`src/rtl/ui_debounce_pkg.sv`:
```
// Shared constants and helpers for the input debounce stage.
package ui_debounce_pkg;

  localparam int UI_WIDTH         = 8;
  localparam int UI_SYNC_STAGES   = 2;
  localparam int UI_STABLE_CYCLES = 8;

  // Counter must be able to hold values up to STABLE_CYCLES.
  function automatic int cnt_w(input int stable);
    return $clog2(stable + 1);
  endfunction

endpackage

```
`src/rtl/debounce_bit.sv`:
```
// One input bit: synchroniser chain, stability counter, accepted level and edge pulses.
module debounce_bit
  import ui_debounce_pkg::*;
#(
  parameter int SYNC_STAGES   = UI_SYNC_STAGES,
  parameter int STABLE_CYCLES = UI_STABLE_CYCLES
) (
  input  logic clk,
  input  logic rst_n,
  input  logic ena,
  input  logic din,
  output logic dout,
  output logic rise,
  output logic fall,
  output logic pulse_next
);

  localparam int            CW     = cnt_w(STABLE_CYCLES);
  localparam logic [CW-1:0] CNT_TC = CW'(STABLE_CYCLES - 1);

  logic [SYNC_STAGES-1:0] sync_q;
  logic [CW-1:0]          cnt_q, cnt_d;
  logic                   lvl_q, lvl_d;
  logic                   rise_q, rise_d;
  logic                   fall_q, fall_d;
  logic                   s;

  assign s = sync_q[SYNC_STAGES-1];

  // The synchroniser keeps shifting while ena is low so it never holds stale data.
  always_ff @(posedge clk or negedge rst_n) begin
    if (!rst_n) begin
      sync_q <= '0;
      cnt_q  <= '0;
      lvl_q  <= 1'b0;
      rise_q <= 1'b0;
      fall_q <= 1'b0;
    end else begin
      sync_q <= {sync_q[SYNC_STAGES-2:0], din};
      cnt_q  <= cnt_d;
      lvl_q  <= lvl_d;
      rise_q <= rise_d;
      fall_q <= fall_d;
    end
  end

  always_comb begin
    cnt_d  = cnt_q;
    lvl_d  = lvl_q;
    rise_d = 1'b0;
    fall_d = 1'b0;
    if (ena) begin
      if (s == lvl_q) begin
        cnt_d = '0;
      end else if (cnt_q == CNT_TC) begin
        cnt_d  = '0;
        lvl_d  = s;
        rise_d = s;
        fall_d = ~s;
      end else begin
        cnt_d = cnt_q + CW'(1);
      end
    end
  end

  assign dout       = lvl_q;
  assign rise       = rise_q;
  assign fall       = fall_q;
  assign pulse_next = rise_d | fall_d;

endmodule

```
`src/rtl/ui_debounce.sv`:
```
// Debounced input byte: WIDTH independent bit conditioners plus a shared change strobe.
module ui_debounce
  import ui_debounce_pkg::*;
#(
  parameter int WIDTH         = UI_WIDTH,
  parameter int SYNC_STAGES   = UI_SYNC_STAGES,
  parameter int STABLE_CYCLES = UI_STABLE_CYCLES
) (
  input  logic             clk,
  input  logic             rst_n,
  input  logic             ena,
  input  logic [WIDTH-1:0] din,
  output logic [WIDTH-1:0] dout,
  output logic [WIDTH-1:0] rise,
  output logic [WIDTH-1:0] fall,
  output logic             changed
);

  logic [WIDTH-1:0] pulse_next;
  logic             changed_q, changed_d;

  for (genvar i = 0; i < WIDTH; i++) begin : g_bit
    debounce_bit #(
      .SYNC_STAGES  (SYNC_STAGES),
      .STABLE_CYCLES(STABLE_CYCLES)
    ) u_bit (
      .clk       (clk),
      .rst_n     (rst_n),
      .ena       (ena),
      .din       (din[i]),
      .dout      (dout[i]),
      .rise      (rise[i]),
      .fall      (fall[i]),
      .pulse_next(pulse_next[i])
    );
  end

  // Registered from the bits' next-state pulses so it lines up with rise/fall.
  assign changed_d = |pulse_next;

  always_ff @(posedge clk or negedge rst_n) begin
    if (!rst_n) changed_q <= 1'b0;
    else        changed_q <= changed_d;
  end

  assign changed = changed_q;

endmodule

```
`config.mk`:
```
export PLATFORM = ihp-sg13g2
export DESIGN_NAME = ui_debounce
export DESIGN_NICKNAME = d
export VERILOG_FILES = /design/src/rtl/ui_debounce_pkg.sv /design/src/rtl/debounce_bit.sv /design/src/rtl/ui_debounce.sv
export SDC_FILE = /design/constraint.sdc
export NUM_CORES = 1
export LEC_CHECK = 0
export BUFFER_PORTS_ARGS = -buffer_cell sg13g2_buf_2
export CAP_MARGIN = 20
export CORE_UTILIZATION = 40
export CTS_BUF_LIST = sg13g2_buf_8
export DETAILED_ROUTE_END_ITERATION = 8
export SLEW_MARGIN = 10
export SYNTH_ARGS = -nofsm -noshare
export SYNTH_HDL_FRONTEND = slang
export SYNTH_SLANG_ARGS = --single-unit
```
`constraint.sdc`:
```
create_clock -name clk -period 2.2 [get_ports clk]
set_input_delay 0.11 -clock clk [delete_from_list [all_inputs] [get_ports clk]]
set_output_delay 0.11 -clock clk [all_outputs]
set_load 0.005 [all_outputs]
```
`ihp-sg13g2_excerpts/config.mk`:
```
# Some lines of ihp-sg13g2/config.mk
# The design's config.mk overrides what is set with ?=.
export DONT_USE_CELLS += \
sg13g2_lgcp_1 \
sg13g2_sighold \
sg13g2_slgcp_1 \
sg13g2_dfrbp_2
export MIN_ROUTING_LAYER    ?= Metal2
export MAX_ROUTING_LAYER    ?= Metal5
```
`ihp-sg13g2_excerpts/tech.lef`:
```
# Some lines of ihp-sg13g2/lef/sg13g2_tech.lef
LAYER Metal2
  TYPE ROUTING ;
  DIRECTION VERTICAL ;
  PITCH 0.48 ;
  WIDTH 0.20 ;
END Metal2
LAYER Metal3
  TYPE ROUTING ;
  DIRECTION HORIZONTAL ;
  PITCH 0.42 ;
  WIDTH 0.20 ;
END Metal3
LAYER Metal4
  TYPE ROUTING ;
  DIRECTION VERTICAL ;
  PITCH 0.48 ;
  WIDTH 0.20 ;
END Metal4
LAYER Metal5
  TYPE ROUTING ;
  DIRECTION HORIZONTAL ;
  PITCH 0.42 ;
  WIDTH 0.20 ;
END Metal5
# Some lines of ihp-sg13g2/lef/sg13g2_stdcell.lef
SITE CoreSite
  CLASS CORE ;
  SIZE 0.48 BY 3.78 ;
END CoreSite
```
`ihp-sg13g2_excerpts/setRC.tcl`:
```
# Some lines of ihp-sg13g2/setRC.tcl
# kohm/um and pF/um, for estimates until the routed wires are extracted.
set_layer_rc -layer Metal2 -resistance 2.53519E-03 -capacitance 1.69121E-04
set_layer_rc -layer Metal3 -resistance 1.54329E-03 -capacitance 1.82832E-04
set_layer_rc -layer Metal4 -resistance 6.31424E-04 -capacitance 1.66454E-04
set_layer_rc -layer Metal5 -resistance 6.84051E-04 -capacitance 8.57431E-05
set_wire_rc -signal -resistance 2.07259E-03 -capacitance 1.73072E-04
set_wire_rc -clock -resistance 2.48603E-03 -capacitance 1.44812E-04
```
`ihp-sg13g2_excerpts/cells.lib`:
```
/* An excerpt, not the whole library; the values are those that the flow read. Cells: for some kinds
   of gate, the type with the most instances after synthesis of run 1. It also covers part of the
   worst setup path after synthesis of run 1. Some of that path's arcs have their delay table, with
   only the index points near the path's slews and loads. Further tables are examples, with their
   first few index points only. Everything else is left out. */
/* ihp-sg13g2/lib/sg13g2_stdcell_typ_1p20V_25C.lib */
library (sg13g2_stdcell_typ_1p20V_25C) {
  delay_model : table_lookup;
  capacitive_load_unit (1,pf);
  leakage_power_unit : "1pW";
  time_unit : "1ns";
  voltage_unit : "1V";
  nom_temperature : 25;
  nom_voltage : 1.2;
  operating_conditions (sg13g2_stdcell_typ_1p20V_25C) {
    process : 1;
    temperature : 25;
    voltage : 1.2;
  }
  power_lut_template (POWER_7x7ds1) {
    variable_1 : input_transition_time;
    variable_2 : total_output_net_capacitance;
  }
  lu_table_template (TIMING_DELAY_7x7ds1) {
    variable_1 : input_net_transition;
    variable_2 : total_output_net_capacitance;
  }
  power_lut_template (passive_POWER_7x1ds1) {
    variable_1 : input_transition_time;
  }
  cell (sg13g2_dfrbpq_1) {
    area : 48.9888;
    cell_leakage_power : 510.516;
    pin (Q) {
      direction : "output";
      function : "IQ";
      max_capacitance : 0.3;
      timing () {
        related_pin : "CLK";
        timing_sense : non_unate;
        timing_type : rising_edge;
        cell_rise (TIMING_DELAY_7x7ds1) {
          index_1 ("0.0186, 0.0966");
          index_2 ("0.001, 0.0234");
          values ( \
            "0.156312, 0.221556", \
            "0.193883, 0.259702" \
          );
        }
      }
    }
    pin (CLK) {
      direction : "input";
      capacitance : 0.00276968;
      internal_power () {
        rise_power (passive_POWER_7x1ds1) {
          index_1 ("0.0186, 0.0966");
          values ( \
            "0.0110468, 0.0106605" \
          );
        }
      }
    }
    pin (D) {
      direction : "input";
      capacitance : 0.00141962;
    }
    pin (RESET_B) {
      direction : "input";
      capacitance : 0.00508666;
    }
    ff (IQ,IQN) {
      clear : "RESET_B'";
      clocked_on : "CLK";
      next_state : "D";
    }
  }
  cell (sg13g2_nor3_1) {
    area : 9.072;
    cell_leakage_power : 95.0841;
    pin (Y) {
      direction : "output";
      function : "!(A+B+C)";
      max_capacitance : 0.3;
      timing () {
        related_pin : "C";
        timing_sense : negative_unate;
        timing_type : combinational;
        cell_fall (TIMING_DELAY_7x7ds1) {
          index_1 ("0.0186, 0.0966, 0.174");
          index_2 ("0.001, 0.0234, 0.039");
          values ( \
            "0.0238641, 0.073307, 0.106512", \
            "0.0474234, 0.119443, 0.155677", \
            "0.0598103, 0.153787, 0.196343" \
          );
        }
      }
    }
    pin (A) {
      direction : "input";
      capacitance : 0.00301098;
    }
    pin (B) {
      direction : "input";
      capacitance : 0.00302226;
    }
    pin (C) {
      direction : "input";
      capacitance : 0.00289876;
    }
  }
  cell (sg13g2_nor4_1) {
    area : 10.8864;
    pin (Y) {
      direction : "output";
      function : "!(A+B+C+D)";
      max_capacitance : 0.3;
      timing () {
        related_pin : "A";
        timing_sense : negative_unate;
        timing_type : combinational;
        cell_rise (TIMING_DELAY_7x7ds1) {
          index_1 ("0.0186, 0.0966");
          index_2 ("0.001, 0.0234");
          values ( \
            "0.11587, 0.382602", \
            "0.141161, 0.408673" \
          );
        }
      }
    }
    pin (A) {
      direction : "input";
      capacitance : 0.00298675;
    }
    pin (B) {
      direction : "input";
      capacitance : 0.003003;
    }
    pin (C) {
      direction : "input";
      capacitance : 0.00297233;
    }
    pin (D) {
      direction : "input";
      capacitance : 0.00283259;
    }
  }
  cell (sg13g2_o21ai_1) {
    area : 9.072;
    cell_leakage_power : 126.64;
    pin (Y) {
      direction : "output";
      function : "!((A1+A2)*B1)";
      max_capacitance : 0.3;
      timing () {
        related_pin : "A2";
        timing_sense : negative_unate;
        timing_type : combinational;
        cell_fall (TIMING_DELAY_7x7ds1) {
          index_1 ("0.0966, 0.174");
          index_2 ("0.001, 0.0234");
          values ( \
            "0.0625656, 0.168741", \
            "0.0752713, 0.197652" \
          );
        }
      }
      internal_power () {
        related_pin : "B1";
        rise_power (POWER_7x7ds1) {
          index_1 ("0.0186, 0.0966, 0.174");
          index_2 ("0.001, 0.0234");
          values ( \
            "0.00172614, 0.00224959", \
            "0.00156982, 0.00200902", \
            "0.00172095, 0.00186158" \
          );
        }
      }
    }
    pin (A1) {
      direction : "input";
      capacitance : 0.00337155;
    }
    pin (A2) {
      direction : "input";
      capacitance : 0.0033406;
    }
    pin (B1) {
      direction : "input";
      capacitance : 0.00320963;
    }
  }
  cell (sg13g2_xnor2_1) {
    area : 14.5152;
    pin (Y) {
      direction : "output";
      function : "!(A^B)";
      max_capacitance : 0.3;
      timing () {
        related_pin : "A";
        timing_sense : non_unate;
        timing_type : combinational;
        cell_rise (TIMING_DELAY_7x7ds1) {
          index_1 ("0.0966, 0.174");
          index_2 ("0.001, 0.0234");
          values ( \
            "0.0819378, 0.218583", \
            "0.0990472, 0.246367" \
          );
        }
      }
    }
    pin (A) {
      direction : "input";
      capacitance : 0.00562179;
    }
    pin (B) {
      direction : "input";
      capacitance : 0.00508831;
    }
  }
}
```
Word-level counts from Yosys, hierarchy flattened

Cells that the tools add are included.

Register bits after elaboration: 73
Bits in latches: 0
Bits in writable memories: 0
Bits in read-only memories: 0
Output and inout bits: 25
Memories kept: 0

Add/subtract/negate cells: 8
Multiply operators: 0
Divide/modulo/power cells: 0
Order comparisons: 0
Equality and inequality tests: 16
Shift-type cells: 0
Multiplexer cells: 64
Bitwise logic cells: 24
Reductions and logical operators: 9

Operators by type and width:

| kind                  | count |
|---|---|
| $mux W4               | 16 |
| $mux W1               | 48 |
| $add A4 B1 Y4 const B | 8 |
| $eq A4 B3 Y1 const B  | 8 |
| $reduce_and A3 Y1     | 8 |
| $not A1 Y1            | 16 |
| $eq A1 B1 Y1          | 8 |
| $or A1 B1 Y1          | 8 |
| $reduce_or A8 Y1      | 1 |

Longest topological paths before layout

Gate-level depths: netlist of run 1.

Depth after elaboration: 6
Gate-level depth with buffers: 6
Mapped depth without buffers: 4

Modules after synthesis

Synthesis of run 1 repeated with hierarchy kept, for this count alone.

Cells, all modules: 268
Area, all modules: 5543.0 sq um

By module, submodules not included:

| module       | instances | cells an instance | area each (sq um) |
|---|---|---|---|
| debounce_bit | 8         | 33                | 680.4 |
| ui_debounce  | 1         | 4                 | 99.8 |

Worst setup path before layout of run 1

OpenSTA, ideal clock, no wires.

Kind: reg-to-reg
Start: register g_bit[1].u_bit.lvl_q
End: register changed_q (netlist: changed)
Setup time: 125 ps
Arrival time: 651 ps
Setup slack: 1424 ps
Cell stages (with the launch flop): 5
Cells stage by stage: dfrbpq_1 > xnor2_1 > nor3_1 > nor4_1 > o21ai_1

Cells in the longest elaborated chain, start to end: 5

Ends and longest elaborated chain:

| item                   | line               | RTL |
|---|---|---|
| start, declared        | debounce_bit.sv:23 | `logic lvl_q, lvl_d;` |
| start signal, assigned | debounce_bit.sv:41 | `lvl_q <= lvl_d;` |
| $eq A1 B1 Y1 (*)       | debounce_bit.sv:53 | `if (s == lvl_q) begin` |
| $mux W1                | debounce_bit.sv:53 |  |
| $mux W1                | debounce_bit.sv:52 | `if (ena) begin` |
| $or A1 B1 Y1 (*)       | debounce_bit.sv:69 | `assign pulse_next = rise_d \| fall_d;` |
| $reduce_or A8 Y1 (*)   | ui_debounce.sv:39  | `assign changed_d = \|pulse_next;` |
| via changed_d          | ui_debounce.sv:20  | `logic changed_q, changed_d;` |
| end signal, assigned   | ui_debounce.sv:43  | `else changed_q <= changed_d;` |
| end, declared          | ui_debounce.sv:20  |  |

Mark *: on every way through the listed nets, which the timed path passes. The rest lies on a longest branch.
A chain may end at the register's enable or synchronous reset.

Worst setup path in the final report of run 1

Start: register g_bit[3].u_bit.lvl_q
End: register changed_q (netlist: changed)

Cells in the longest elaborated chain, start to end: 5

Ends and longest elaborated chain:

| item                   | line |
|---|---|
| start, declared        | debounce_bit.sv:23 |
| start signal, assigned | debounce_bit.sv:41 |
| $eq A1 B1 Y1 (*)       | debounce_bit.sv:53 |
| $mux W1                | debounce_bit.sv:53 |
| $mux W1                | debounce_bit.sv:52 |
| $or A1 B1 Y1 (*)       | debounce_bit.sv:69 |
| $reduce_or A8 Y1 (*)   | ui_debounce.sv:39 |
| via changed_d          | ui_debounce.sv:20 |

Marks and branches as above.

Use of the excerpt's cells after synthesis of run 1

Instances and area:

| library cell     | count | area (sq um) |
|---|---|---|
| dfrbpq_1         | 73    | 3576.2 |
| o21ai_1          | 38    | 344.7 |
| nor3_1           | 34    | 308.4 |
| xnor2_1          | 8     | 116.1 |
| nor4_1           | 6     | 65.3 |
| other types (18) | 143   | 1251.9 |
| all cells        | 302   | 5662.7 |

Cell delays on the worst setup path before layout of run 1

OpenSTA, ideal clock, no wires.

Kind: reg-to-reg
Launch clock arrival: 0.0000 ns

Arc by arc:

| library cell | timing arc | edge in and out | input transition (ns) | fanout | load capacitance (pF) | arc delay (ns) |
|---|---|---|---|---|---|---|
| dfrbpq_1     | CLK to Q   | rise to rise    | 0.0000                | 6      | 0.0226                | 0.2101 |
| xnor2_1      | A to Y     | rise to rise    | 0.1000                | 4      | 0.0129                | 0.1558 |
| nor3_1       | C to Y     | rise to fall    | 0.1407                | 1      | 0.0030                | 0.0621 |
| nor4_1       | A to Y     | fall to rise    | 0.0416                | 1      | 0.0035                | 0.1534 |
| o21ai_1      | A2 to Y    | rise to fall    | 0.1235                | 1      | 0.0014                | 0.0691 |

Arrival time: 0.6505 ns
Data required time: 2.0750 ns
Setup slack: 1.4244 ns

==> key figures, run 1 <==
Status
  • Run status: finished, violations left
  • Failing checks: fanout limit

STA
  • Max-slew headroom: 0.886
  • Final Cycle Share: 0.447
  • Max Clk Rate: 1020 MHz
  • Slew Limit Fails: 0
  • Setup TNS: 0 ps
  • Worst-Margin Slew: 286 ps
  • Pins over their fanout limit: 1
  • Final clock skew: 3.29 ps
  • Final hold vios: 0
  • RSZ-0062 raised after global routing: false
  • Minimum clock period: 984 ps
  • Final setup vio count: 0

Critical path
  • Cells on worst reg2reg path: 4
  • WP data required: 2300 ps
  • CP peak stage delay: 240 ps
  • Data arrival, critical path: 1090 ps
  • Kind of critical path: reg -> reg
  • CP Launch Type: register
  • RR Startpoint: g_bit[3].u_bit.dout$_DFFE_PN0P_
  • FF-to-FF End: changed$_DFF_PN0_
  • Worst Path Max Fanout: 6
  • CP max stage cell: dfrbpq_1
  • Crit. End Element: register
  • Critical path buffers and inverters: 0
  • FF-to-FF setup slack: 1220 ps
  • Crit-path cells: xnor2_1, nor3_1, nor4_1, o21ai_1
  • Top cell family by delay on the critical path: simple AND/OR/NAND/NOR gates

Clocking
  • Post-CTS Setup Bufs: 0
  • CTS sink cnt: 73
  • Total CTS buffers: 17
  • Reg clk slew, reported paths: 30 ps
  • H-tree levels: 4
  • CTS tree: built
  • Clock Latency Late Sink: 230 ps
  • CTS max path bufs: 2
  • Root Driver: buf_8

Detailed routing
  • DR iter-0 viols: 110
  • DR WL/cell: 21.1 um
  • Routed WL: 7520 um
  • Vias: 2,117
  • Via density: 5.93
  • DRC errors left: 0
  • First-pass iteration count of the detailed router: 4
  • Final ANT Viol Nets: 0

GRT
  • GRT Util Overall: 0.0474
  • Antenna violations before repair: 0
  • Grt total ovfl: 0
  • Largest net degree at the start of global routing: 17
  • First-pass GRT wire length: 12,700 um
  • Vias in the first global route: 2,149

Logic synthesis
  • Seq/Total Area, Yosys: 0.632
  • Post-synthesis area per instance: 18.8 um2
  • Seq cells post-synth: 73
  • Synth warn: 1
  • Synth cell types: 23
  • Mapped Area: 5660 um2
  • Post-synthesis instance total: 302
  • Net count after synthesis: 313

Floorplan
  • Die area: 23,700 um2
  • Core area: 13,900 um2
  • Tap Count: 0
  • Rows: 31
  • Die H: 154 um
  • Starting Density: 0.408
  • Die Width: 154 um
  • # IOs: 36

Cells and area
  • Multi-input gate area: 1720 um2
  • Share of layout cells above drive strength 1: 0.148
  • Commonest non-fill, non-tap cell in the layout: dfrbpq_1
  • Number of non-filler instances in the completed layout: 357
  • # diodes: 0
  • Nets: 363
  • Most frequent cells in the layout: dfrbpq_1 (73), o21ai_1 (38), buf_2 (35)
  • FF+latch area: 3580 um2
  • FILL cells: 821
  • Layout area overhead: 13.5%

Power
  • Maximum vdd drop: 5.97 mV
  • Comb power frac: 0.112
  • Flop pwr share: 0.636
  • Power Density: 563 nW/um2
  • Psw: 0.731 mW
  • Sw Share: 0.202
  • Clock share of power: 0.252
  • Tot Pwr: 3.61 mW
  • Internal power: 2.88 mW
  • Pleak: 501 nW

Placement
  • Placed cell count: 325
  • GPL Wtd Cong: 0.471
  • DPL Wire Length: 5520 um
  • IO Port Bufs: 35

Hold path
  • Hold depth: 2
  • HP Start: ena
  • Hold-critical path endpoint: g_bit[5].u_bit.cnt_q[3]$_DFFE_PN0P_
  • Min-delay worst type: in -> reg

Run
  • Max Cap Viol: 0
## metrics by stage
stage | util | hold WS, ps | instance area, um2 | worst slack [ps]
floorplan | - | 142 | 5660 | 1420
global route | 0.462 | 105 | 6420 | 1110
detailed placement | 0.421 | 184 | 5860 | 1080
CTS | 0.462 | 105 | 6420 | 1200
global placement | 0.421 | 185 | 5860 | 1100
finish | 0.462 | 107 | 6420 | 1220
## area by class of cell
| class | instances | area share |
|---|---|---|
| Sequential cell | 73 | 0.557 |
| Clock inverter | 7 | 0.00593 |
| Clock buffer | 17 | 0.0624 |
| Timing Repair Buffer | 62 | 0.0912 |
| Inverter | 18 | 0.0161 |
| Multi-Input combinational cell | 180 | 0.268 |
## cells by family (layout without fill, tap and decap cells)
kind of cell	after synthesis	count (layout)	share of synthesized area
and+or+nand+nor	110	110	0.175
DFF	73	73	0.632
AOI/OAI and AO/OA	58	58	0.0980
buffers and inverters	49	104	0.0647
xor gates and xnor gates	12	12	0.0308
## worst reg2reg max path: stages, from the launching register on
cell and delay (ps):
dfrbpq_1 240, xnor2_1 190, nor3_1 110, nor4_1 240
o21ai_1 90
## power groups by stage
stage / clock, mW / combinational, mW / sequential, mW
finish: 0.911 / 0.406 / 2.30
global route: 0.990 / 0.466 / 2.33
CTS: 0.930 / 0.413 / 2.30
detailed placement: 0 / 0.401 / 2.31
global placement: 0 / 0.389 / 2.31
floorplan: 0 / 0.306 / 2.27
## synth_stat cells, drive strengths merged
cell / instances / area share
a21o: 8 / 0.018
a21oi: 12 / 0.019
and2: 4 / 0.0064
and3: 3 / 0.0067
buf: 31 / 0.046
dfrbpq: 73 / 0.63
inv: 18 / 0.018
nand2: 33 / 0.042
nand2b: 5 / 0.0080
nand3: 12 / 0.019
nand3b: 4 / 0.0090
nand4: 1 / 0.0019
nor2b: 4 / 0.0064
nor3: 34 / 0.054
nor4: 6 / 0.012
o21ai: 38 / 0.061
or3: 4 / 0.0090
xnor2: 8 / 0.021
xor2: 4 / 0.010
## worst max path at each step
| stage | startpoint | endpoint | cells past startpoint |
|---|---|---|---|
| 2_1_floorplan | g_bit[1].u_bit.dout$_DFFE_PN0P_ | changed$_DFF_PN0_ | 4 |
| 3_3_place_gp | ena | g_bit[2].u_bit.dout$_DFFE_PN0P_ | 8 |
| 3_5_place_dp | ena | g_bit[2].u_bit.dout$_DFFE_PN0P_ | 8 |
| 4_1_cts | g_bit[1].u_bit.dout$_DFFE_PN0P_ | changed$_DFF_PN0_ | 4 |
| 5_1_grt | g_bit[3].u_bit.dout$_DFFE_PN0P_ | changed$_DFF_PN0_ | 4 |
| 6_report | g_bit[3].u_bit.dout$_DFFE_PN0P_ | changed$_DFF_PN0_ | 4 |
## state kept, by name, summed over array words and instances (netlist names)
register	cells
g_bit.u_bit.sync_q	16
g_bit.u_bit.cnt_q	32
g_bit.u_bit.dout	8
g_bit.u_bit.fall	8
changed	1
g_bit.u_bit.rise	8
## timing repair
action	in CTS	in global routing
hold endpoints to repair	8	0
hold buffers	8	0
gates resized for setup	0	0
## layer usage
metal   global-route usage  wire [um]  share of wire
Metal5                   0          0              0
Metal4                   0         26         0.0035
Metal3              0.0724       3240           0.43
Metal2               0.123       4250           0.57
Power figures use the tool's default switching activity.
==> inputs of run 2 (changes only) <==
==> constraint.sdc (replaced) <==
create_clock -name clk -period 0.9 [get_ports clk]
set_input_delay 0.045 -clock clk [delete_from_list [all_inputs] [get_ports clk]]
set_output_delay 0.045 -clock clk [all_outputs]
set_load 0.005 [all_outputs]
==> run 2 against run 1 <==
Against the previous run:
- the run still ends with fanout limit unresolved
- wire length up 3.4%
- highest routed layer unchanged
- sequential cell count is the same
- combinational power rose to 3.1 times the previous value
==> key figures, run 2 (synthesis results as in run 1) <==
Floorplan
  • Core area: 13,900 um2
  • Die H: 154 um
  • # IOs: 36
  • Starting Density: 0.408
  • Die area: 23,700 um2
  • Die Width: 154 um
  • Tap Count: 0
  • Rows: 31

Detailed routing
  • DR WL/cell: 20.1 um
  • Vias: 2,176
  • Metal4 wire length: 87 um
  • DR iter-0 viols: 160
  • Routed WL: 7780 um
  • Via density: 5.64
  • Final ANT Viol Nets: 0
  • Routed Metal2 length: 4230 um
  • WL Metal3: 3460 um
  • First-pass iteration count of the detailed router: 4
  • DRC errors left: 0

Status
  • Failing checks: fanout limit
  • Run status: finished, violations left

Critical path
  • Data arrival, critical path: 930 ps
  • FF-to-FF setup slack: 60 ps
  • WP data required: 990 ps
  • Kind of critical path: reg -> reg
  • Worst setup path startpoint: g_bit[5].u_bit.sync_q[1]$_DFF_PN0_
  • RR Startpoint: g_bit[5].u_bit.sync_q[1]$_DFF_PN0_
  • Crit. End Element: register
  • Worst Path Max Fanout: 3
  • CP Launch Type: register

STA
  • Minimum clock period: 836 ps
  • Final hold vios: 0
  • Final setup vio count: 0
  • Final clock skew: 3.30 ps
  • Max-slew headroom: 0.915
  • Max Clk Rate: 1200 MHz
  • Final Cycle Share: 0.929
  • Setup WS post-layout: 64.3 ps
  • Worst-Margin Slew: 212 ps
  • Pins over their fanout limit: 1
  • Worst hold slack: 18.7 ps
  • Slew Limit Fails: 0

Cells and area
  • Most flop-heavy register: g_bit.u_bit.cnt_q
  • Fin area: 6730 um2
  • Most frequent cells in the layout: dfrbpq_1 (73), buf_2 (44), o21ai_1 (38)
  • Largest regs: g_bit.u_bit.cnt_q: 32 flops, g_bit.u_bit.sync_q: 16 flops
  • Number of non-filler instances in the completed layout: 386
  • Nets: 392
  • Multi-input gate area: 1740 um2
  • Layout area overhead: 18.9%
  • Commonest non-fill, non-tap cell in the layout: dfrbpq_1
  • Max FFs per register: 32
  • Share of layout cells above drive strength 1: 0.179
  • FILL cells: 810
  • # diodes: 0
  • FF+latch area: 3580 um2

Clocking
  • Root Driver: buf_8
  • CTS sink cnt: 73
  • Reg clk slew, reported paths: 30 ps
  • CTS tree: built
  • H-tree levels: 4
  • CTS max path bufs: 2
  • Clock Latency Late Sink: 220 ps
  • Total CTS buffers: 17

Power
  • Power Density: 1340 nW/um2
  • Tot Pwr: 9.00 mW
  • Pleak: 486 nW
  • Maximum vdd drop: 13.7 mV

GRT
  • First-pass GRT wire length: 12,900 um
  • Grt total ovfl: 0
  • Vias in the first global route: 2,210
  • Antenna violations before repair: 0
  • GRT Util Overall: 0.0473
  • Largest net degree at the start of global routing: 17

Placement
  • Place WS: 21.8 ps
  • IO Port Bufs: 35
  • Placed cell count: 349
  • DPL Wire Length: 5790 um
  • GPL Wtd Cong: 0.472
  • Dpl cell area: 6110 um2

Run
  • Max Cap Viol: 0

Hold path
  • Min-delay worst type: in -> async
## run 2: area by class of cell
class	count	area share
inverters	18	0.0154
clock inverters	7	0.00566
flip-flops and latches	73	0.531
clock buffers	17	0.0596
repair buffers	91	0.130
multi-input cells	180	0.258
## run 2: critical path, cell delays in order, from the launching register on
cell and delay (ps):
dfrbpq_1 200, xnor2_1 150, nor4_2 70, nor4_1 220
o21ai_1 70
## run 2: what timing repair did
| item | in CTS | in global routing |
|---|---|---|
| gates resized for setup | 0 | 2 |
| hold endpoints to repair | 8 | 0 |
| setup buffers | 0 | 5 |
| setup endpoints to repair | 0 | 4 |
| hold buffers | 8 | 0 |
## run 2: final timing paths
check	endpoint	cells past startpoint
max	changed$_DFF_PN0_	4
min	g_bit[2].u_bit.rise$_DFF_PN0_	1
max reg2reg	changed$_DFF_PN0_	4
min reg2reg	g_bit[4].u_bit.sync_q[1]$_DFF_PN0_	0
max in group asynchronous	g_bit[0].u_bit.fall$_DFF_PN0_	3
min in group clk	g_bit[5].u_bit.cnt_q[0]$_DFFE_PN0P_	4
## run 2: report_power, final
| part | switching (mW) | internal, mW |
|---|---|---|
| Combinational | 0.654 | 0.604 |
| Clock | 0.821 | 1.39 |
| Sequential | 0.356 | 5.17 |
## run 2: stage by stage
step	utilization	TNS (ps)
global placement	0.440	0
global route	0.485	-11.7
floorplan	-	0
detailed placement	0.440	0
finish	0.485	0
CTS	0.481	0
## run 2: metal layers
layer / track usage / part of all wire / vias up
Metal5: 0 / 0 / -
Metal4: 0 / 0.011 / 0
Metal3: 0.0786 / 0.44 / 35
Metal2: 0.115 / 0.54 / 904
Metal1: - / - / 1237
==> inputs of run 3 (changes only) <==
--- a/config.mk
+++ b/config.mk
@@ -10,6 +10,7 @@
 export CORE_UTILIZATION = 40
 export CTS_BUF_LIST = sg13g2_buf_8
 export DETAILED_ROUTE_END_ITERATION = 8
+export PLACE_DENSITY = 0.63
 export SLEW_MARGIN = 10
 export SYNTH_ARGS = -nofsm -noshare
 export SYNTH_HDL_FRONTEND = slang
==> run 3 against run 2 <==
Against the previous run:
- die area stayed put
- highest routed layer unchanged
- via count is 0.28% lower
- the run still ends with fanout limit unresolved
- total power is 0.98% higher
- sequential share of layout area is 0.20 points lower
==> key figures, run 3 (synthesis results as in run 1) <==
Clocking
  • Total CTS buffers: 17
  • H-tree levels: 4
  • CTS max path bufs: 2
  • Reg clk slew, reported paths: 30 ps
  • Clock Latency Late Sink: 220 ps
  • CTS sink cnt: 73
  • CTS tree: built
  • Root Driver: buf_8

Detailed routing
  • DR WL/cell: 21.2 um
  • First-pass iteration count of the detailed router: 4
  • Metal4 wire length: 68 um
  • Vias: 2,170
  • Routed WL: 8090 um
  • Via density: 5.68
  • DRC errors left: 0
  • Final ANT Viol Nets: 0
  • Routed Metal2 length: 4660 um
  • DR iter-0 viols: 138
  • WL Metal3: 3360 um

Run
  • Max Cap Viol: 0

Cells and area
  • # diodes: 0
  • Largest regs: g_bit.u_bit.cnt_q: 32 flops, g_bit.u_bit.sync_q: 16 flops
  • Most frequent cells in the layout: dfrbpq_1 (72), buf_2 (39), o21ai_1 (38)
  • Commonest non-fill, non-tap cell in the layout: dfrbpq_1
  • Most flop-heavy register: g_bit.u_bit.cnt_q
  • Multi-input gate area: 1780 um2
  • Max FFs per register: 32
  • Share of layout cells above drive strength 1: 0.183
  • FF+latch area: 3580 um2
  • Number of non-filler instances in the completed layout: 382
  • FILL cells: 784
  • Nets: 388
  • Layout area overhead: 19.4%

Critical path
  • Kind of critical path: reg -> reg
  • Crit. End Element: register
  • Cells on worst reg2reg path: 4
  • Worst Path Max Fanout: 4
  • CP Launch Type: register
  • WP data required: 1000 ps
  • Data arrival, critical path: 930 ps

GRT
  • Vias in the first global route: 2,273
  • Antenna violations before repair: 0
  • Largest net degree at the start of global routing: 17
  • Grt total ovfl: 0
  • GRT Util Overall: 0.0500
  • First-pass GRT wire length: 13,500 um

Hold path
  • Min-delay worst type: in -> reg
  • Hold depth: 3

Floorplan
  • Die area: 23,700 um2
  • Die Width: 154 um
  • # IOs: 36
  • Tap Count: 0
  • Core area: 13,900 um2
  • Starting Density: 0.408
  • Die H: 154 um
  • Rows: 31

Placement
  • Place WS: 58.5 ps
  • GPL Wtd Cong: 0.468
  • DPL Wire Length: 5910 um
  • IO Port Bufs: 35
  • Placed cell count: 345

Power
  • Maximum vdd drop: 131 mV
  • Power Density: 1340 nW/um2
  • Pleak: 490 nW

STA
  • Final hold vios: 0
  • Final clock skew: 2.94 ps
  • Worst-Margin Slew: 224 ps
  • Final setup vio count: 0
  • Max-slew headroom: 0.910
  • Pins over their fanout limit: 1
  • Setup WS post-layout: 77.0 ps
  • Slew Limit Fails: 0
  • Max Clk Rate: 1220 MHz
  • Final Cycle Share: 0.914
  • Minimum clock period: 823 ps

Status
  • Failing checks: fanout limit
  • Run status: finished, violations left
==> run 3: cell count changes in the layout (fill, tap and decap cells not counted) <==
| cell | before | now |
|---|---|---|
| buf_4 | 2 | 1 |
| dfrbpq_1 | 73 | 72 |
| nor3_2 | 0 | 1 |
| nor3_1 | 34 | 33 |
| nor4_2 | 1 | 4 |
| buf_2 | 44 | 39 |
| nor4_1 | 5 | 2 |
| dfrbpq_2 | 0 | 1 |
| buf_8 | 20 | 22 |
==> run 3: cell type report <==
class	instances	area share
Clock buffer	17	0.0593
Sequential cell	73	0.529
Timing Repair Buffer	87	0.128
Inverter	18	0.0153
Clock inverter	7	0.00564
Multi-Input combinational cell	180	0.263
==> run 3: worst paths after layout <==
| check | start | to | slack (ps) |
|---|---|---|---|
| setup / recovery | g_bit[3].u_bit.sync_q[1]$_DFF_PN0_ | changed$_DFF_PN0_ | 80 |
| hold / removal | ena | g_bit[2].u_bit.cnt_q[1]$_DFFE_PN0P_ | 80 |
| setup reg to reg | g_bit[3].u_bit.sync_q[1]$_DFF_PN0_ | changed$_DFF_PN0_ | 80 |
| hold reg to reg | g_bit[3].u_bit.sync_q[0]$_DFF_PN0_ | g_bit[3].u_bit.sync_q[1]$_DFF_PN0_ | 190 |
| max in group asynchronous | rst_n | g_bit[6].u_bit.dout$_DFFE_PN0P_ | 510 |
| min in group asynchronous | rst_n | g_bit[3].u_bit.cnt_q[3]$_DFFE_PN0P_ | 90 |
==> run 3: worst max-delay path, cell delays in order, from the launching register on <==
cell      delay (ps)
dfrbpq_1         210
xnor2_1          160
nor3_1            70
nor4_1           180
o21ai_1           80
==> run 3: metrics by stage <==
step,power (mW),hold slack [ps],area [um2],TNS [ps],utilization
after detailed placement,6.80,136,6100,0,0.439
after global routing,9.53,73.8,6760,-18.9,0.487
final,9.09,82.5,6760,0,0.487
after CTS,9.11,66.8,6670,0,0.480
after floorplan,6.29,77.2,5660,0,-
after global placement,6.74,137,6100,0,0.439
==> run 3: repair_timing <==
action,CTS,global route
setup endpoints to repair,0,3
gates resized for setup,0,7
setup buffers,0,5
hold endpoints to repair,8,0
hold buffers,8,0
==> run 3: power by group <==
| group | internal, mW | switching [mW] |
|---|---|---|
| clock | 1.39 | 0.850 |
| sequential | 5.18 | 0.325 |
| combinational | 0.627 | 0.718 |
==> run 3: per-layer routing <==
metal,global-route usage,vias up,part of all wire
Metal1,-,1223,-
Metal2,0.129,926,0.58
Metal3,0.0775,21,0.42
Metal4,0,0,0.0084
Metal5,0,-,0
